This run uses the IHP SG13G2 PDK with a modified .lib file. The gates' delay, capacitance and power values were changed, so the results differ from those of the original IHP SG13G2. The other PDK files (.lef, .gds, wire RC) are unchanged.

$ cat src/rtl/clause_output_packer_pkg.sv
// rtl/clause_output_packer_pkg.sv - shared defaults, encodings and index split helpers
package clause_output_packer_pkg;

  localparam int DEF_INT_SIZE      = 32;
  localparam int DEF_CLAUSE_CHUNKS = 63;

  typedef enum logic {
    MODE_LEARN   = 1'b0,
    MODE_PREDICT = 1'b1
  } mode_e;

  typedef enum logic {
    IDLE  = 1'b0,
    ACCUM = 1'b1
  } state_e;

  // Clause index -> (chunk, bit position) for a word of 2**lg bits
  function automatic logic [31:0] idx_chunk(input logic [31:0] idx, input int lg);
    return idx >> lg;
  endfunction

  function automatic logic [31:0] idx_pos(input logic [31:0] idx, input int lg);
    return idx & ((32'd1 << lg) - 32'd1);
  endfunction

endpackage

$ cat src/rtl/sync_fifo_fwft.sv
// rtl/sync_fifo_fwft.sv - synchronous first-word-fall-through FIFO
module sync_fifo_fwft #(
  parameter int WIDTH = 8,
  parameter int DEPTH = 4,
  localparam int PW = $clog2(DEPTH)
) (
  input  logic             clk,
  input  logic             rst_flag,
  input  logic             push,
  input  logic [WIDTH-1:0] push_data,
  input  logic             pop,
  output logic             out_valid,
  output logic [WIDTH-1:0] out_data,
  output logic [PW:0]      count,
  output logic             full
);

  logic [WIDTH-1:0] mem [DEPTH];
  logic [PW-1:0]    wr_ptr;
  logic [PW-1:0]    rd_ptr;
  logic             do_push;
  logic             do_pop;

  assign full      = (count == (PW+1)'(DEPTH));
  assign out_valid = (count != '0);
  assign do_push   = push && !full;
  assign do_pop    = pop && out_valid;
  // Head is forced to zero when empty so stale entries never show after reset
  assign out_data  = out_valid ? mem[rd_ptr] : '0;

  always_ff @(posedge clk) begin
    if (rst_flag) begin
      wr_ptr <= '0;
      rd_ptr <= '0;
      count  <= '0;
    end else begin
      if (do_push) wr_ptr <= wr_ptr + 1'b1;
      if (do_pop)  rd_ptr <= rd_ptr + 1'b1;
      case ({do_push, do_pop})
        2'b10:   count <= count + 1'b1;
        2'b01:   count <= count - 1'b1;
        default: count <= count;
      endcase
    end
  end

  always_ff @(posedge clk) begin
    if (do_push) mem[wr_ptr] <= push_data;
  end

  always_ff @(posedge clk) begin
    if (!rst_flag && push) assert (!full);
  end

endmodule

$ cat src/rtl/clause_output_packer.sv
// rtl/clause_output_packer.sv - packs firing clause indices into per-chunk bitmap words
module clause_output_packer
  import clause_output_packer_pkg::*;
#(
  parameter int INT_SIZE      = DEF_INT_SIZE,
  parameter int CLAUSE_CHUNKS = DEF_CLAUSE_CHUNKS,
  parameter int IDX_W         = 17,
  parameter int FIFO_DEPTH    = 4,
  localparam int CW = $clog2(CLAUSE_CHUNKS),
  localparam int LG = $clog2(INT_SIZE),
  localparam int FW = $clog2(FIFO_DEPTH)
) (
  input  logic                clk,
  input  logic                rst_flag,
  input  logic                stop_flag,
  input  logic                predict_mode,
  input  logic                cmp_valid,
  output logic                cmp_ready,
  input  logic [IDX_W-1:0]    cmp_index,
  input  logic                cmp_fire,
  input  logic                cmp_empty,
  input  logic                flush,
  output logic                out_valid,
  input  logic                out_ready,
  output logic [CW-1:0]       out_chunk,
  output logic [INT_SIZE-1:0] out_word,
  output logic [31:0]         last_chunk,
  output logic [31:0]         last_pos,
  output logic                range_err
);

  state_e              state_q, state_d;
  logic [CW-1:0]       acc_chunk_q, acc_chunk_d;
  logic [INT_SIZE-1:0] acc_word_q, acc_word_d;
  logic                push;
  logic [FW:0]         fifo_count;
  logic                fifo_full;

  logic [31:0]         idx32;
  logic [31:0]         chunk32;
  logic [31:0]         pos32;
  logic [CW-1:0]       chunk;
  logic [INT_SIZE-1:0] onehot;
  logic                in_range;
  logic                accept;
  logic                hit;

  assign idx32    = 32'(cmp_index);
  assign chunk32  = idx_chunk(idx32, LG);
  assign pos32    = idx_pos(idx32, LG);
  assign chunk    = chunk32[CW-1:0];
  assign onehot   = {{(INT_SIZE-1){1'b0}}, 1'b1} << pos32[LG-1:0];
  assign in_range = (chunk32 < 32'(CLAUSE_CHUNKS));

  // One slot is held back in ACCUM so a chunk change always has room to push
  assign cmp_ready = !rst_flag && !stop_flag && !flush &&
                     ((fifo_count < (FW+1)'(FIFO_DEPTH-1)) || (state_q == IDLE));
  assign accept    = cmp_valid && cmp_ready;
  assign hit       = accept && cmp_fire && !((predict_mode == MODE_PREDICT) && cmp_empty);

  always_comb begin
    state_d     = state_q;
    acc_chunk_d = acc_chunk_q;
    acc_word_d  = acc_word_q;
    push        = 1'b0;
    if (flush && !stop_flag) begin
      // A flush against a full FIFO waits in ACCUM rather than overflow
      if (state_q == ACCUM && !fifo_full) begin
        push        = 1'b1;
        state_d     = IDLE;
        acc_chunk_d = '0;
        acc_word_d  = '0;
      end
    end else if (hit && in_range) begin
      if (state_q == IDLE) begin
        state_d     = ACCUM;
        acc_chunk_d = chunk;
        acc_word_d  = onehot;
      end else if (chunk == acc_chunk_q) begin
        acc_word_d  = acc_word_q | onehot;
      end else begin
        push        = 1'b1;
        acc_chunk_d = chunk;
        acc_word_d  = onehot;
      end
    end
  end

  always_ff @(posedge clk) begin
    if (rst_flag) begin
      state_q     <= IDLE;
      acc_chunk_q <= '0;
      acc_word_q  <= '0;
      last_chunk  <= '0;
      last_pos    <= '0;
      range_err   <= 1'b0;
    end else begin
      state_q     <= state_d;
      acc_chunk_q <= acc_chunk_d;
      acc_word_q  <= acc_word_d;
      if (hit) begin
        last_chunk <= chunk32;
        last_pos   <= pos32;
        if (!in_range) range_err <= 1'b1;
      end
    end
  end

  sync_fifo_fwft #(
    .WIDTH (CW + INT_SIZE),
    .DEPTH (FIFO_DEPTH)
  ) u_fifo (
    .clk       (clk),
    .rst_flag  (rst_flag),
    .push      (push),
    .push_data ({acc_chunk_q, acc_word_q}),
    .pop       (out_valid && out_ready),
    .out_valid (out_valid),
    .out_data  ({out_chunk, out_word}),
    .count     (fifo_count),
    .full      (fifo_full)
  );

endmodule

$ cat config.mk
export PLATFORM = ihp-sg13g2
export DESIGN_NAME = clause_output_packer
export DESIGN_NICKNAME = d
export VERILOG_FILES = /design/src/rtl/clause_output_packer_pkg.sv /design/src/rtl/sync_fifo_fwft.sv /design/src/rtl/clause_output_packer.sv
export SDC_FILE = /design/constraint.sdc
export NUM_CORES = 1
export LEC_CHECK = 0
export ABC_CLOCK_PERIOD_IN_PS = 1900
export BUFFER_PORTS_ARGS = -buffer_cell sg13g2_buf_2
export CORE_UTILIZATION = 38
export DETAILED_ROUTE_END_ITERATION = 16
export GPL_TIMING_DRIVEN = 0
export LIB_FILES = /design/modified/sg13g2_stdcell_typ_1p20V_25C.lib
export PLACE_DENSITY = 0.64
export SETUP_SLACK_MARGIN = 0.1
export SKIP_LAST_GASP = 1
export SLEW_MARGIN = 30
export SYNTH_ARGS = -nofsm -noshare
export SYNTH_HDL_FRONTEND = slang
export SYNTH_SLANG_ARGS = --single-unit
$ cat constraint.sdc
create_clock -name clk -period 1.9 [get_ports clk]
set_input_delay 0.285 -clock clk [delete_from_list [all_inputs] [get_ports clk]]
set_output_delay 0.285 -clock clk [all_outputs]
set_load 0.02 [all_outputs]
$ cat ihp-sg13g2_excerpts/config.mk
# From ihp-sg13g2/config.mk (excerpt)
# A value set with ?= is a default, which the design's own settings replace.
export DONT_USE_CELLS += \
sg13g2_lgcp_1 \
sg13g2_sighold \
sg13g2_slgcp_1 \
sg13g2_dfrbp_2
export MIN_ROUTING_LAYER    ?= Metal2
export MAX_ROUTING_LAYER    ?= Metal5
$ cat ihp-sg13g2_excerpts/tech.lef
# From ihp-sg13g2/lef/sg13g2_tech.lef (excerpt)
LAYER Metal2
  TYPE ROUTING ;
  DIRECTION VERTICAL ;
  PITCH 0.48 ;
  WIDTH 0.20 ;
END Metal2
LAYER Metal3
  TYPE ROUTING ;
  DIRECTION HORIZONTAL ;
  PITCH 0.42 ;
  WIDTH 0.20 ;
END Metal3
LAYER Metal4
  TYPE ROUTING ;
  DIRECTION VERTICAL ;
  PITCH 0.48 ;
  WIDTH 0.20 ;
END Metal4
LAYER Metal5
  TYPE ROUTING ;
  DIRECTION HORIZONTAL ;
  PITCH 0.42 ;
  WIDTH 0.20 ;
END Metal5
# From ihp-sg13g2/lef/sg13g2_stdcell.lef (excerpt)
SITE CoreSite
  CLASS CORE ;
  SIZE 0.48 BY 3.78 ;
END CoreSite
$ cat ihp-sg13g2_excerpts/setRC.tcl
# From ihp-sg13g2/setRC.tcl (excerpt)
# kohm/um and pF/um, for estimates until the routed wires are extracted.
set_layer_rc -layer Metal2 -resistance 2.53519E-03 -capacitance 1.69121E-04
set_layer_rc -layer Metal3 -resistance 1.54329E-03 -capacitance 1.82832E-04
set_layer_rc -layer Metal4 -resistance 6.31424E-04 -capacitance 1.66454E-04
set_layer_rc -layer Metal5 -resistance 6.84051E-04 -capacitance 8.57431E-05
set_wire_rc -signal -resistance 2.07259E-03 -capacitance 1.73072E-04
set_wire_rc -clock -resistance 2.48603E-03 -capacitance 1.44812E-04
$ cat ihp-sg13g2_excerpts/modified/cells.lib
/* modified .lib: these are not the original PDK's values */
/* An excerpt, not the whole library; the values are the modified ones that the flow read. It holds,
   for a selection of cell families, the type with the most instances after synthesis (run 1). It
   also covers part of the worst setup path after synthesis (run 1). Some of that path's arcs have
   their delay table, with only the index points near the path's slews and loads. Where several
   tables fit an arc's edges, the slowest sets its delay; tables that set no delay on this path are
   left out. The other tables are samples, cut to their first index points. Other cells, attributes
   and tables are omitted. */
/* /design/modified/sg13g2_stdcell_typ_1p20V_25C.lib (modified) */
library (sg13g2_stdcell_typ_1p20V_25C) {
  delay_model : table_lookup;
  capacitive_load_unit (1,pf);
  leakage_power_unit : "1pW";
  time_unit : "1ns";
  voltage_unit : "1V";
  nom_voltage : 1.2;
  power_lut_template (POWER_7x7ds1) {
    variable_1 : input_transition_time;
    variable_2 : total_output_net_capacitance;
  }
  lu_table_template (TIMING_DELAY_7x7ds1) {
    variable_1 : input_net_transition;
    variable_2 : total_output_net_capacitance;
  }
  power_lut_template (passive_POWER_7x1ds1) {
    variable_1 : input_transition_time;
  }
  cell (sg13g2_a221oi_1) {
    area : 14.5152;
    pin (Y) {
      direction : "output";
      function : "!((A1*A2)+(B1*B2)+C1)";
      timing () {
        related_pin : "A2";
        timing_sense : negative_unate;
        timing_type : combinational;
        when : "(A1 * B1 * !B2 * !C1)";
        cell_rise (TIMING_DELAY_7x7ds1) {
          index_1 ("0.0186, 0.0966");
          index_2 ("0.001, 0.0234, 0.039");
          values ( \
            "0.0759174, 0.203699, 0.291526", \
            "0.0952883, 0.223874, 0.311834" \
          );
        }
      }
    }
    pin (A1) {
      direction : "input";
      capacitance : 0.00287755;
    }
    pin (A2) {
      direction : "input";
      capacitance : 0.0029124;
    }
    pin (B1) {
      direction : "input";
      capacitance : 0.00283679;
    }
    pin (B2) {
      direction : "input";
      capacitance : 0.00292997;
    }
    pin (C1) {
      direction : "input";
      capacitance : 0.00277022;
    }
  }
  cell (sg13g2_a22oi_1) {
    area : 10.8486;
    cell_leakage_power : 124.979;
    pin (Y) {
      direction : "output";
      function : "!((A1*A2)+(B1*B2))";
    }
    pin (A1) {
      direction : "input";
      capacitance : 0.0030105;
    }
    pin (A2) {
      direction : "input";
      capacitance : 0.00300282;
    }
    pin (B1) {
      direction : "input";
      capacitance : 0.00294673;
    }
    pin (B2) {
      direction : "input";
      capacitance : 0.00292493;
    }
  }
  cell (sg13g2_and2_1) {
    area : 9.072;
    cell_leakage_power : 236.689;
    pin (X) {
      direction : "output";
      function : "(A*B)";
      timing () {
        related_pin : "A";
        timing_sense : positive_unate;
        timing_type : combinational;
        cell_rise (TIMING_DELAY_7x7ds1) {
          index_1 ("0.0186, 0.0966");
          index_2 ("0.001, 0.0234");
          values ( \
            "0.0490601, 0.0999607", \
            "0.0728805, 0.124501" \
          );
        }
      }
    }
    pin (A) {
      direction : "input";
      capacitance : 0.00180522;
    }
    pin (B) {
      direction : "input";
      capacitance : 0.00180065;
    }
  }
  cell (sg13g2_buf_1) {
    area : 7.2576;
    cell_leakage_power : 95.9758;
    pin (X) {
      direction : "output";
      function : "A";
      internal_power () {
        related_pin : "A";
        rise_power (POWER_7x7ds1) {
          index_1 ("0.0186, 0.0966");
          index_2 ("0.001, 0.0234");
          values ( \
            "0.00497155, 0.00532825", \
            "0.00473545, 0.00502783" \
          );
        }
      }
    }
    pin (A) {
      direction : "input";
      capacitance : 0.00153911;
    }
  }
  cell (sg13g2_buf_4) {
    area : 14.5152;
    pin (X) {
      direction : "output";
      function : "A";
      timing () {
        related_pin : "A";
        timing_sense : positive_unate;
        timing_type : combinational;
        cell_rise (TIMING_DELAY_7x7ds1) {
          index_1 ("0.0966, 0.174");
          index_2 ("0.001, 0.0936, 0.156");
          values ( \
            "0.0731653, 0.12308, 0.151546", \
            "0.0923449, 0.143867, 0.172223" \
          );
        }
      }
    }
    pin (A) {
      direction : "input";
      capacitance : 0.00251746;
    }
  }
  cell (sg13g2_dfrbpq_1) {
    area : 48.9888;
    cell_leakage_power : 770.879;
    pin (Q) {
      direction : "output";
      function : "IQ";
      timing () {
        related_pin : "CLK";
        timing_sense : non_unate;
        timing_type : rising_edge;
        cell_rise (TIMING_DELAY_7x7ds1) {
          index_1 ("0.0186, 0.0966, 0.174");
          index_2 ("0.001, 0.0234, 0.039");
          values ( \
            "0.140681, 0.1994, 0.238385", \
            "0.174495, 0.233732, 0.272821", \
            "0.197597, 0.256725, 0.295804" \
          );
        }
      }
    }
    pin (CLK) {
      direction : "input";
      capacitance : 0.00216035;
      internal_power () {
        rise_power (passive_POWER_7x1ds1) {
          index_1 ("0.0186, 0.0966, 0.174");
          values ( \
            "0.00927931, 0.00895482, 0.008977" \
          );
        }
      }
    }
    pin (D) {
      direction : "input";
      capacitance : 0.0011073;
    }
    pin (RESET_B) {
      direction : "input";
      capacitance : 0.00396759;
    }
    ff (IQ,IQN) {
      clear : "RESET_B'";
      clocked_on : "CLK";
      next_state : "D";
    }
  }
  cell (sg13g2_inv_1) {
    area : 5.4432;
    cell_leakage_power : 86.3144;
    pin (Y) {
      direction : "output";
      function : "!(A)";
      timing () {
        related_pin : "A";
        timing_sense : negative_unate;
        timing_type : combinational;
        cell_rise (TIMING_DELAY_7x7ds1) {
          index_1 ("0.0186, 0.0966, 0.174");
          index_2 ("0.001, 0.0234, 0.039");
          values ( \
            "0.0164518, 0.0679175, 0.10251", \
            "0.0318667, 0.101903, 0.137874", \
            "0.0395674, 0.128824, 0.16899" \
          );
        }
      }
    }
    pin (A) {
      direction : "input";
      capacitance : 0.00206456;
    }
  }
  cell (sg13g2_mux2_1) {
    area : 18.144;
    cell_leakage_power : 236.485;
    pin (X) {
      direction : "output";
      function : "(!S*A0)+(S*A1)";
      timing () {
        related_pin : "S";
        timing_sense : negative_unate;
        timing_type : combinational;
        when : "(A0 * !A1)";
        cell_rise (TIMING_DELAY_7x7ds1) {
          index_1 ("0.0186, 0.0966, 0.174");
          index_2 ("0.001, 0.0234");
          values ( \
            "0.104006, 0.166324", \
            "0.133977, 0.196388", \
            "0.152616, 0.215004" \
          );
        }
      }
      internal_power () {
        related_pin : "S";
        rise_power (POWER_7x7ds1) {
          index_1 ("0.0186, 0.0966");
          index_2 ("0.001, 0.0234, 0.039");
          values ( \
            "0.0058999, 0.00614729, 0.00616517", \
            "0.00584053, 0.00607537, 0.00611333" \
          );
        }
      }
    }
    pin (A0) {
      direction : "input";
      capacitance : 0.00261372;
    }
    pin (A1) {
      direction : "input";
      capacitance : 0.00271153;
    }
    pin (S) {
      direction : "input";
      capacitance : 0.00474729;
    }
  }
  cell (sg13g2_nand2_1) {
    area : 7.2576;
    cell_leakage_power : 138.93;
    pin (Y) {
      direction : "output";
      function : "!(A*B)";
    }
    pin (A) {
      direction : "input";
      capacitance : 0.00236646;
    }
    pin (B) {
      direction : "input";
      capacitance : 0.00244206;
    }
  }
  cell (sg13g2_nand2_2) {
    area : 10.8864;
    pin (Y) {
      direction : "output";
      function : "!(A*B)";
      timing () {
        related_pin : "B";
        timing_sense : negative_unate;
        timing_type : combinational;
        cell_fall (TIMING_DELAY_7x7ds1) {
          index_1 ("0.0186, 0.0966");
          index_2 ("0.001, 0.0468");
          values ( \
            "0.0332044, 0.131853", \
            "0.0567819, 0.168451" \
          );
        }
      }
    }
    pin (A) {
      direction : "input";
      capacitance : 0.00458513;
    }
    pin (B) {
      direction : "input";
      capacitance : 0.00468477;
    }
  }
  cell (sg13g2_nor2_1) {
    area : 7.2576;
    cell_leakage_power : 142.628;
    pin (Y) {
      direction : "output";
      function : "!(A+B)";
    }
    pin (A) {
      direction : "input";
      capacitance : 0.00218929;
    }
    pin (B) {
      direction : "input";
      capacitance : 0.00210172;
    }
  }
  cell (sg13g2_nor4_2) {
    area : 21.7728;
    pin (Y) {
      direction : "output";
      function : "!(A+B+C+D)";
      timing () {
        related_pin : "A";
        timing_sense : negative_unate;
        timing_type : combinational;
        cell_rise (TIMING_DELAY_7x7ds1) {
          index_1 ("0.0186, 0.0966");
          index_2 ("0.001, 0.0468, 0.078");
          values ( \
            "0.0956354, 0.332058, 0.490625", \
            "0.117528, 0.354423, 0.513559" \
          );
        }
      }
    }
    pin (A) {
      direction : "input";
      capacitance : 0.00414639;
    }
    pin (B) {
      direction : "input";
      capacitance : 0.00411636;
    }
    pin (C) {
      direction : "input";
      capacitance : 0.00408388;
    }
    pin (D) {
      direction : "input";
      capacitance : 0.00398446;
    }
  }
  cell (sg13g2_o21ai_1) {
    area : 9.072;
    cell_leakage_power : 153.234;
    pin (Y) {
      direction : "output";
      function : "!((A1+A2)*B1)";
      timing () {
        related_pin : "A1";
        timing_sense : negative_unate;
        timing_type : combinational;
        cell_rise (TIMING_DELAY_7x7ds1) {
          index_1 ("0.0186, 0.0966, 0.174");
          index_2 ("0.001, 0.0234, 0.039");
          values ( \
            "0.0474575, 0.158775, 0.234999", \
            "0.0676973, 0.181783, 0.258207", \
            "0.0808576, 0.201473, 0.278177" \
          );
        }
      }
    }
    pin (A1) {
      direction : "input";
      capacitance : 0.0030344;
    }
    pin (A2) {
      direction : "input";
      capacitance : 0.00300654;
    }
    pin (B1) {
      direction : "input";
      capacitance : 0.00288867;
    }
  }
  cell (sg13g2_or2_1) {
    area : 9.072;
    cell_leakage_power : 118.342;
    pin (X) {
      direction : "output";
      function : "(A+B)";
    }
    pin (A) {
      direction : "input";
      capacitance : 0.00202437;
    }
    pin (B) {
      direction : "input";
      capacitance : 0.00188364;
    }
  }
  cell (sg13g2_or4_1) {
    area : 14.5152;
    pin (X) {
      direction : "output";
      function : "(A+B+C+D)";
      timing () {
        related_pin : "C";
        timing_sense : positive_unate;
        timing_type : combinational;
        cell_fall (TIMING_DELAY_7x7ds1) {
          index_1 ("0.0186, 0.0966, 0.174");
          index_2 ("0.001, 0.0234");
          values ( \
            "0.151277, 0.230118", \
            "0.174597, 0.25402", \
            "0.19404, 0.27424" \
          );
        }
      }
    }
    pin (A) {
      direction : "input";
      capacitance : 0.00212204;
    }
    pin (B) {
      direction : "input";
      capacitance : 0.00204766;
    }
    pin (C) {
      direction : "input";
      capacitance : 0.0020208;
    }
    pin (D) {
      direction : "input";
      capacitance : 0.00195348;
    }
  }
  cell (sg13g2_tiehi) {
    area : 7.2576;
    cell_leakage_power : 66.1954;
    pin (L_HI) {
      direction : "output";
      function : "1";
    }
  }
  cell (sg13g2_xnor2_1) {
    area : 14.5152;
    cell_leakage_power : 325.261;
    pin (Y) {
      direction : "output";
      function : "!(A^B)";
      timing () {
        related_pin : "A";
        timing_sense : non_unate;
        timing_type : combinational;
        cell_rise (TIMING_DELAY_7x7ds1) {
          index_1 ("0.0186, 0.0966, 0.174");
          index_2 ("0.001, 0.0234");
          values ( \
            "0.0310058, 0.106257", \
            "0.0467045, 0.124592", \
            "0.0564569, 0.140429" \
          );
        }
      }
    }
    pin (A) {
      direction : "input";
      capacitance : 0.00387904;
    }
    pin (B) {
      direction : "input";
      capacitance : 0.00351093;
    }
  }
}
The following results are with the modified .lib, not the original.
Use of the excerpt's cells after synthesis (run 1).
Instances and area: dfrbpq_1 (count 218, total area 10679.6 µm²); mux2_1 (count 152, total area 2757.9 µm²); buf_1 (count 131, total area 950.7 µm²); nand2_1 (count 52, total area 377.4 µm²); nor2_1 (count 50, total area 362.9 µm²); and2_1 (count 41, total area 372.0 µm²); a22oi_1 (count 35, total area 379.7 µm²); buf_4 (count 10, total area 145.2 µm²); xnor2_1 (count 8, total area 116.1 µm²); inv_1 (count 7, total area 38.1 µm²); o21ai_1 (count 5, total area 45.4 µm²); or2_1 (count 5, total area 45.4 µm²); nor4_2 (count 2, total area 43.5 µm²); a221oi_1 (count 2, total area 29.0 µm²); nand2_2 (count 2, total area 21.8 µm²); or4_1 (count 1, total area 14.5 µm²); tiehi (count 1, total area 7.3 µm²); types not in the excerpt (19) (count 115, total area 2580.1 µm²); total (count 837, total area 18966.4 µm²).

Slew, load and delay along the worst setup path after synthesis (run 1). No wires, ideal clock.

Path kind: input port to flip-flop. Input arrival: 0.2850 ns.

Arc by arc: nor4_2 (timing arc A->Y, transitions fall->rise, input transition 0.0000 ns, output load 0.0049 pF, cell delay 0.1104 ns); nand2_2 (timing arc B->Y, transitions rise->fall, input transition 0.0885 ns, output load 0.0081 pF, cell delay 0.0714 ns); or4_1 (timing arc C->X, transitions fall->fall, input transition 0.0428 ns, output load 0.0024 pF, cell delay 0.1635 ns); buf_4 (timing arc A->X, transitions fall->fall, input transition 0.0368 ns, output load 0.0100 pF, cell delay 0.0503 ns); a221oi_1 (timing arc A2->Y, transitions fall->rise, input transition 0.0153 ns, output load 0.0075 pF, cell delay 0.1122 ns); buf_4 (timing arc A->X, transitions rise->rise, input transition 0.1038 ns, output load 0.0261 pF, cell delay 0.0885 ns); nand3b_1 (timing arc C->Y, transitions rise->fall, input transition 0.0299 ns, output load 0.0018 pF, cell delay 0.0678 ns); buf_2 (timing arc A->X, transitions fall->fall, input transition 0.0432 ns, output load 0.0138 pF, cell delay 0.0584 ns); buf_16 (timing arc A->X, transitions fall->fall, input transition 0.0227 ns, output load 0.0604 pF, cell delay 0.0492 ns); buf_16 (timing arc A->X, transitions fall->fall, input transition 0.0178 ns, output load 0.0470 pF, cell delay 0.0461 ns); mux2_1 (timing arc S->X, transitions fall->rise, input transition 0.0161 ns, output load 0.0011 pF, cell delay 0.1033 ns).

Data arrival time: 1.2061 ns. Required time: 1.7951 ns. Setup slack: 0.5890 ns.

The following results are with the modified .lib, not the original.
==> impl_metrics.ini, run 1 <==
[grt]
metal4_usage = 0
grt_max_degree = 9
top_usage_layer = Metal2
grt_pass1_wl_um = 53100
use_metal2 = 0.165
grt-ovfl-total = 0
grt_pass1_vias = 7280
metal3_usage = 0.116
track_usage = 0.0691
antenna_found_initial = 0

[floorplan]
fp.dieW_um = 258
die_h_um = 258
initial_core_util = 0.388
dieArea_um2 = 66800
row_count = 58
nWellTaps = 0
io_pins = 131
core_um2 = 48800

[critical_path]
cp_common_cell = buf_2
arrival_ps = 1720
critPathSlowestCell = or4_1
r2r-end = u_fifo.mem[2][19]$_DFFE_PP_
critPathKind = in2reg
start_kind = primary input
startpoint = cmp_index[12]
cp_slowest_stage_delay_ps = 170
crit_chain = buf_2 -> nor4_2 -> nand2_2 -> or4_1 -> buf_4 -> a221oi_1 -> buf_4 -> buf_1 -> nand3_1 -> buf_2 -> buf_16 -> buf_2 -> buf_16 -> buf_1 -> mux2_1
worst-r2r-cell-count = 16
path_buf_inv = 9
r2r_start = u_fifo.count[0]$_SDFFE_PP0P_
r2r_slack_ps = 230
cp_max_fo = 8
crit_family = buffers and inverters
cp.required_ps = 1960
worst_setup_path_end_kind = register

[yosys]
postSynthCellCount = 837
synth_flop_cell = dfrbpq_1
synth_cell_types = 36
synth_comb_area_leader = multiplexers
syn_area_um2 = 19000
yosysSeqAreaShare = 0.563
synth_xor_area_frac = 0.00765
yosysWarnings = 1
synth-compound-area-share = 0.0369
synth.area.mux_share = 0.222
synth.avg_cell_area_um2 = 22.7
synth-simple-area-share = 0.0837
synth-seq-cells = 218

[clocking]
cts_tree = built
clk_pin_slew_ps = 10
numCtsBuffers = 33
htreeDepth = 2
clk_latency_ps = 170
clock_path_buffers = 3
root_buffer = buf_8
cts_num_sinks = 218

[min_path]
hold_end = last_chunk[3]$_SDFFE_PP0P_
holdPathStages = 2
min_from = last_chunk[3]$_SDFFE_PP0P_
min_path_type = reg2reg

[routing]
num_vias = 6646
detail_route.wirelength_um = 35300
drc = 0
first_pass_iters = 4
detail-route-antenna-nets = 0
avgViaCountPerCell = 5.29
wl_per_cell_um = 28.1
drtIter0Drc = 212

[placed_design]
dp_hpwl_um = 27500
io_buffers = 77
gp_routability_congestion = 0.580
pre_cts_slack_ps = -63.4
dp.cells = 1221

[cells_and_area]
stdcell_count = 1257
nFillCells = 2746
n_antenna_cell = 0
finalNetCount = 1284
drive_gt1_frac = 0.118
area_growth_syn_to_layout_pct = 23.1

[power_and_ir_drop]
p_leak_nw = 1980
power_density_nw_per_um2 = 368
peakVddDrop_mv = 6.76

[sta]
drv_fanout = 0
worstMarginPinSlew_ps = 481
slew_headroom = 0.808
finalCritPeriodShare = 0.878
final.min_clock_period_ps = 1670
hold_viol = 0
clock_skew_ps = 5.36
maxSlewViolCount = 0
fmax_mhz = 599
timing.setup.tns_ps = 0
final.setup.worst_slack_ps = 231
finalSetupViolCount = 0
rsz0062_at_grt = false

[status]
status = complete, no violations

[job]
maxCapViolCount = 0
==> cell usage after synthesis (2+ instances only) <==
cell type	number	area, µm²
dfrbpq_1	218	10700
mux2_1	152	2760
buf_1	131	951
nand2_1	52	377
nor2_1	50	363
and2_1	41	372
mux4_1	38	1450
a22oi_1	35	380
a21oi_1	24	218
buf_4	10	145
nor2b_1	10	90.7
buf_16	9	408
xnor2_1	8	116
inv_1	7	38.1
buf_2	5	45.4
nor4_1	5	54.4
o21ai_1	5	45.4
or2_1	5	45.4
and3_1	4	50.8
nand3_1	4	36.3
and4_1	3	43.5
a221oi_1	2	29.0
buf_8	2	47.2
nand2_2	2	21.8
nand3b_1	2	25.4
nor4_2	2	43.5
xor2_1	2	29.0
==> tightest hold or removal path, stage by stage, from the launching register on <==
cell      delay [ps]
dfrbpq_1         150
nand2_1           30
a21oi_1           30
==> registers in the layout, summed over array words and instances (netlist names), named ones only <==
| signal | cells |
|---|---|
| u_fifo.count | 3 |
| acc_word_q | 32 |
| last_chunk | 12 |
| last_pos | 5 |
| u_fifo.mem | 152 |
| u_fifo.wr_ptr | 2 |
| state_q | 1 |
| range_err | 1 |
| u_fifo.rd_ptr | 2 |
| acc_chunk_q | 6 |
==> layer usage <==
layer,wire length [µm],part of all wire,vias to the layer above
Metal5,0,0,-
Metal2,18800,0.53,2973
Metal3,16200,0.46,54
Metal1,-,-,3619
Metal4,336,0.0095,0
==> report_power, final <==
group          total [mW]  internal (mW)  switching, mW
combinational       0.182         0.0415          0.140
sequential           5.25           5.24        0.00114
clock                3.18           2.10           1.08
total                8.60           7.38           1.22
==> placed cells by master (no fill, tap or decap), types with 10 or more instances in the layout <==
cell      count
buf_4        10
tiehi       218
and2_1       41
buf_1       172
mux4_1       38
nor2_1       50
nand2_1      52
buf_2        87
a21oi_1      24
a22oi_1      35
nor2b_1      10
buf_16       38
mux2_1      152
dfrbpq_1    218
tielo        47
==> through the flow <==
| step | hold WS, ps | total power, mW | cell area, µm² | util |
|---|---|---|---|---|
| after floorplan | 230 | 5.39 | 20900 | - |
| after detailed placement | 242 | 5.44 | 21900 | 0.448 |
| after CTS | 238 | 8.63 | 23300 | 0.478 |
| after global placement | 237 | 5.43 | 21600 | 0.442 |
| after global routing | 238 | 8.83 | 23400 | 0.478 |
| final | 246 | 8.60 | 23400 | 0.478 |
==> worst max path at each step <==
stage | end | cells past startpoint
floorplan | u_fifo.mem[0][10]$_DFFE_PP_ | 11
global placement | u_fifo.mem[1][32]$_DFFE_PP_ | 12
detailed placement | u_fifo.mem[0][25]$_DFFE_PP_ | 15
CTS | out_chunk[2] | 8
global route | u_fifo.mem[2][19]$_DFFE_PP_ | 16
finish | u_fifo.mem[2][19]$_DFFE_PP_ | 15
==> cell type report <==
| type | count | area (µm²) | area share |
|---|---|---|---|
| Inverter | 7 | 38.1 | 0.00163 |
| Multi-Input combinational cell | 453 | 6640 | 0.284 |
| Tie cell | 265 | 1920 | 0.0824 |
| Sequential cell | 218 | 10700 | 0.457 |
| Timing Repair Buffer | 123 | 1040 | 0.0446 |
| Clock buffer | 34 | 1430 | 0.0614 |
| Buffer | 157 | 1600 | 0.0684 |
==> timing repair <==
action / in CTS / in global routing
hold buffers: 0 / 0
gates resized for setup: 2 / 3
pin swaps: 0 / 2
setup buffers: 0 / 2
setup endpoints to repair: 24 / 64
==> logic make-up after synthesis <==
logic type,Yosys count
compound gates,68
xor+xnor,10
buf+inv,164
flops,218
mux,190
other cells,2
simple gates,185
Power figures use the tool's default switching activity.
==> run 2, diff against run 1 <==
--- a/config.mk
+++ b/config.mk
@@ -11,10 +11,11 @@
 export DETAILED_ROUTE_END_ITERATION = 16
 export GPL_TIMING_DRIVEN = 0
 export LIB_FILES = /design/modified/sg13g2_stdcell_typ_1p20V_25C.lib
-export PLACE_DENSITY = 0.64
+export PLACE_DENSITY = 0.54
 export SETUP_SLACK_MARGIN = 0.1
 export SKIP_LAST_GASP = 1
 export SLEW_MARGIN = 30
 export SYNTH_ARGS = -nofsm -noshare
 export SYNTH_HDL_FRONTEND = slang
 export SYNTH_SLANG_ARGS = --single-unit
+export TNS_END_PERCENT = 10
The following results are with the modified .lib, not the original.
==> run 2 against run 1 <==
Combinational power hardly changed. First-iteration DRC count is 6.6% lower. Worst setup slack worse by 27 ps. Final cell count hardly changed. Largest cell class unchanged.
==> impl_metrics.ini, run 2 (synthesis results as in run 1) <==
[cells_and_area]
largestRegisters = u_fifo.mem (152), acc_word_q (32), last_chunk (12)
layout_common_cells = dfrbpq_1, tiehi, buf_1
largest-register = u_fifo.mem
area_growth_syn_to_layout_pct = 23.1
drive_gt1_frac = 0.120
finalNetCount = 1283
nFillCells = 2776
n_antenna_cell = 0
largest_reg_flops = 152

[grt]
grt-ovfl-total = 0
grt_pass1_vias = 7135
track_usage = 0.0703
antenna_found_initial = 0
grt_pass1_wl_um = 53300
grt_max_degree = 9

[floorplan]
row_count = 58
core_um2 = 48800
initial_core_util = 0.388
io_pins = 131
fp.dieW_um = 258
dieArea_um2 = 66800
nWellTaps = 0
die_h_um = 258

[placed_design]
io_buffers = 77
gp_routability_congestion = 0.563
dp_hpwl_um = 27800

[sta]
final.min_clock_period_ps = 1700
finalCritPeriodShare = 0.893
fmax_mhz = 590
finalSetupViolCount = 0
drv_fanout = 0
timing.setup.tns_ps = 0
holdWs_ps = 243
slew_headroom = 0.812
hold_viol = 0
worstMarginPinSlew_ps = 471
maxSlewViolCount = 0
clock_skew_ps = 5.35
rsz0062_at_grt = true

[critical_path]
r2r_slack_ps = 200
start_kind = register
critPathKind = reg2reg
r2r-end = u_fifo.mem[3][31]$_DFFE_PP_
worst-r2r-cell-count = 16
cp.required_ps = 1960
arrival_ps = 1750
cp_max_fo = 8
worst_setup_path_end_kind = register
r2r_start = u_fifo.count[0]$_SDFFE_PP0P_

[status]
status = complete, no violations

[min_path]
min_from = last_chunk[6]$_SDFFE_PP0P_
min_path_type = reg2reg
holdPathStages = 2
hold_end = last_chunk[6]$_SDFFE_PP0P_

[clocking]
clock_path_buffers = 3
numCtsBuffers = 33
htreeDepth = 2
root_buffer = buf_8
cts_tree = built
clk_latency_ps = 160
cts_num_sinks = 218
clk_pin_slew_ps = 20
cts_hold_buf = 0

[routing]
drtIter0Drc = 198
detail_route.wirelength_um = 35800
drc = 0
num_vias = 6529
wl_metal3_um = 16900
detail-route-antenna-nets = 0
wl_per_cell_um = 28.5
avgViaCountPerCell = 5.20
wl_metal2_um = 18800
first_pass_iters = 4
route.metal4.wl_um = 145

[power_and_ir_drop]
peakVddDrop_mv = 9.83
p_leak_nw = 1980
power_density_nw_per_um2 = 369
fin_total_pwr_mw = 8.61

[job]
maxCapViolCount = 0
-- run 2: cell count changes in the layout (fill, tap and decap cells not counted) --
cell | previous run | this run
buf_1 | 172 | 168
buf_2 | 87 | 90
-- run 2: area by class of cell --
type | count | area, µm² | area share
clock buffers | 34 | 1430 | 0.0614
flip-flops and latches | 218 | 10700 | 0.457
multi-input cells | 453 | 6640 | 0.284
inverters | 7 | 38.1 | 0.00163
repair buffers | 122 | 1040 | 0.0445
plain buffers | 157 | 1600 | 0.0684
tie cells | 265 | 1920 | 0.0824
-- run 2: what timing repair did --
item | in CTS | in global routing
setup buffers | 0 | 1
pin swaps | 0 | 1
gates resized for setup | 3 | 4
endpoints found under the setup margin | 40 | 72
-- run 2: metal layers --
metal / up-vias / global-route usage / part of all wire
Metal5: - / 0 / 0
Metal3: 41 / 0.123 / 0.47
Metal2: 2867 / 0.162 / 0.52
Metal1: 3621 / - / -
Metal4: 0 / 0 / 0.0040
-- run 2: through the flow --
stage | cell area, µm² | util | setup WS (ps) | cells
2_1_floorplan | 20900 | - | 589 | 1100
3_3_place_gp | 21600 | 0.442 | 362 | 1177
3_5_place_dp | 21900 | 0.448 | -98.0 | 1221
4_1_cts | 23300 | 0.478 | 80.4 | 1255
5_1_grt | 23300 | 0.478 | 62.5 | 1256
6_report | 23300 | 0.478 | 204 | 1256
-- run 2: critical path, stage by stage, from the launching register on --
cell and delay (ps):
dfrbpq_1 140, buf_4 50, buf_1 80, a21oi_2 50, o21ai_1 90, or4_1 200, buf_4 60, a221oi_1 80
buf_2 60, buf_4 50, nand3_1 90, buf_2 70, buf_16 50, buf_1 160, buf_16 80, buf_1 130
mux2_1 150
-- run 2: worst max path at each step --
stage / slack [ps] / to / start / cells past startpoint
2_1_floorplan: 590 / u_fifo.mem[0][10]$_DFFE_PP_ / cmp_index[12] / 11
5_1_grt: 60 / u_fifo.mem[3][31]$_DFFE_PP_ / u_fifo.count[0]$_SDFFE_PP0P_ / 16
3_5_place_dp: -100 / u_fifo.mem[2][26]$_DFFE_PP_ / cmp_index[12] / 15
3_3_place_gp: 360 / u_fifo.mem[1][32]$_DFFE_PP_ / cmp_index[12] / 12
4_1_cts: 80 / out_word[27] / register / 8
6_report: 200 / u_fifo.mem[3][31]$_DFFE_PP_ / u_fifo.count[0]$_SDFFE_PP0P_ / 16
-- run 2: report_power, final --
part | internal [mW] | total (mW) | switching [mW]
Sequential | 5.24 | 5.24 | 0.00114
Clock | 2.10 | 3.18 | 1.08
Combinational | 0.0413 | 0.181 | 0.140
Total | 7.38 | 8.61 | 1.22
==> run 3, diff against run 2 <==
--- a/config.mk
+++ b/config.mk
@@ -7,11 +7,13 @@
 export LEC_CHECK = 0
 export ABC_CLOCK_PERIOD_IN_PS = 1900
 export BUFFER_PORTS_ARGS = -buffer_cell sg13g2_buf_2
+export CELL_PAD_IN_SITES_DETAIL_PLACEMENT = 1
+export CELL_PAD_IN_SITES_GLOBAL_PLACEMENT = 1
 export CORE_UTILIZATION = 38
 export DETAILED_ROUTE_END_ITERATION = 16
 export GPL_TIMING_DRIVEN = 0
 export LIB_FILES = /design/modified/sg13g2_stdcell_typ_1p20V_25C.lib
-export PLACE_DENSITY = 0.54
+export PLACE_DENSITY = 0.63
 export SETUP_SLACK_MARGIN = 0.1
 export SKIP_LAST_GASP = 1
 export SLEW_MARGIN = 30
The following results are with the modified .lib, not the original.
==> run 3 against run 2 <==
Non-clock buffer count stayed put. Utilization hardly changed. Worst setup slack worse by 2.7 ps. Register-to-register slack hardly changed. Worst hold slack hardly changed. First-iteration DRC count is 3.5% higher. Combinational power hardly changed. Sequential cell count stayed put. Critical endpoint is now u_fifo.mem[2][32]$_DFFE_PP_. Largest cell class unchanged. Largest power group unchanged.
==> impl_metrics.ini, run 3 (synthesis results as in run 1) <==
[clocking]
clk_latency_ps = 160
clock_path_buffers = 3
numCtsBuffers = 33
htreeDepth = 2
clk_pin_slew_ps = 20
cts_hold_buf = 0
cts_num_sinks = 218
root_buffer = buf_8
cts_tree = built

[status]
status = complete, no violations

[grt]
grt_max_degree = 9
grt-ovfl-total = 0
track_usage = 0.0738
grt_pass1_wl_um = 55900
grt_pass1_vias = 7373
antenna_found_initial = 0

[power_and_ir_drop]
power_density_nw_per_um2 = 369
peakVddDrop_mv = 4.23
p_leak_nw = 1870
fin_total_pwr_mw = 8.61

[sta]
fmax_mhz = 589
final.min_clock_period_ps = 1700
finalSetupViolCount = 0
maxSlewViolCount = 0
timing.setup.tns_ps = 0
finalCritPeriodShare = 0.894
clock_skew_ps = 3.69
slew_headroom = 0.797
drv_fanout = 0
hold_viol = 0
rsz0062_at_grt = false
worstMarginPinSlew_ps = 508

[routing]
wl_per_cell_um = 29.8
detail-route-antenna-nets = 0
routed.top_layer = Metal4
drc = 0
num_vias = 6598
detail_route.wirelength_um = 37500
avgViaCountPerCell = 5.25
drtIter0Drc = 205
wl_metal3_um = 17300
wl_metal2_um = 19800
first_pass_iters = 5
route.metal4.wl_um = 371

[floorplan]
io_pins = 131
dieArea_um2 = 66800
fp.dieW_um = 258
die_h_um = 258
core_um2 = 48800
row_count = 58
nWellTaps = 0
initial_core_util = 0.388

[cells_and_area]
largest_reg_flops = 152
finalNetCount = 1283
n_antenna_cell = 0
largestRegisters = u_fifo.mem (152), acc_word_q (32), last_chunk (12)
stdcell_count = 1256
largest-register = u_fifo.mem
area_growth_syn_to_layout_pct = 23.1
drive_gt1_frac = 0.119
layout_common_cells = dfrbpq_1, tiehi, buf_1

[critical_path]
worst_setup_path_end_kind = register
cp.required_ps = 1960
r2r-end = u_fifo.mem[2][32]$_DFFE_PP_
start_kind = register
r2r_start = u_fifo.count[0]$_SDFFE_PP0P_
worst-r2r-cell-count = 16
cp_max_fo = 8
arrival_ps = 1750
critPathKind = reg2reg
r2r_slack_ps = 200

[min_path]
min_path_type = reg2reg
hold_end = last_chunk[6]$_SDFFE_PP0P_
min_from = last_chunk[6]$_SDFFE_PP0P_
holdPathStages = 2

[placed_design]
gp_routability_congestion = 0.529
io_buffers = 77
dp_hpwl_um = 29200
dp.cells = 1221

[job]
maxCapViolCount = 0
-- run 3: timing repair --
action / 4_1_cts / 5_1_grt
endpoints found under the setup margin: 35 / 56
resized for setup: 3 / 4
cloned: 0 / 0
pin swaps: 0 / 1
setup buffers: 0 / 1
hold endpoints to repair: 0 / 0
-- run 3: worst max-delay path by stage --
stage / start / endpoint / slack [ps] / cells past startpoint
floorplan: cmp_index[12] / u_fifo.mem[0][10]$_DFFE_PP_ / 590 / 11
global placement: cmp_index[12] / u_fifo.mem[3][18]$_DFFE_PP_ / 360 / 12
detailed placement: cmp_index[12] / u_fifo.mem[2][33]$_DFFE_PP_ / -90 / 15
CTS: register / out_word[31] / 70 / 8
global route: u_fifo.count[0]$_SDFFE_PP0P_ / u_fifo.mem[0][26]$_DFFE_PP_ / 100 / 16
finish: u_fifo.count[0]$_SDFFE_PP0P_ / u_fifo.mem[2][32]$_DFFE_PP_ / 200 / 16
-- run 3: per-layer routing --
metal / vias to the layer above / track usage
Metal5: - / 0
Metal4: 0 / 0.000646
Metal3: 38 / 0.125
Metal2: 2925 / 0.173
Metal1: 3635 / -
-- run 3: cell type report --
class                      instances  area (µm²)
buffer                           157        1600
clock buffer                      34        1430
fill                            3094       25500
inverter                           7        38.1
multi-input combinational        453        6640
sequential                       218       10700
tie                              265        1920
timing repair buffer             122        1040
-- run 3: critical path, stage by stage, from the launching register on --
cell	delay (ps)
dfrbpq_1	140
buf_4	40
buf_1	80
a21oi_2	50
o21ai_1	90
or4_1	200
buf_4	60
a221oi_1	130
buf_4	90
buf_1	90
nand3_1	90
buf_2	60
buf_16	50
buf_2	110
buf_16	70
buf_2	100
mux2_1	140
-- run 3: where the power goes --
group	total [mW]	internal, mW	switching, mW
clock network	3.18	2.10	1.08
logic	0.181	0.0413	0.140
registers	5.24	5.24	0.00112
total	8.61	7.38	1.22
-- run 3: per-stage QoR --
step                      utilization  instance area (µm²)  setup slack [ps]  hold slack (ps)
after detailed placement        0.448                21900             -93.9              243
after floorplan                     -                20900               589              230
final                           0.478                23300               201              243
after global placement          0.442                21600               362              239
after global routing            0.478                23300              99.5              230
after CTS                       0.478                23300              71.6              232
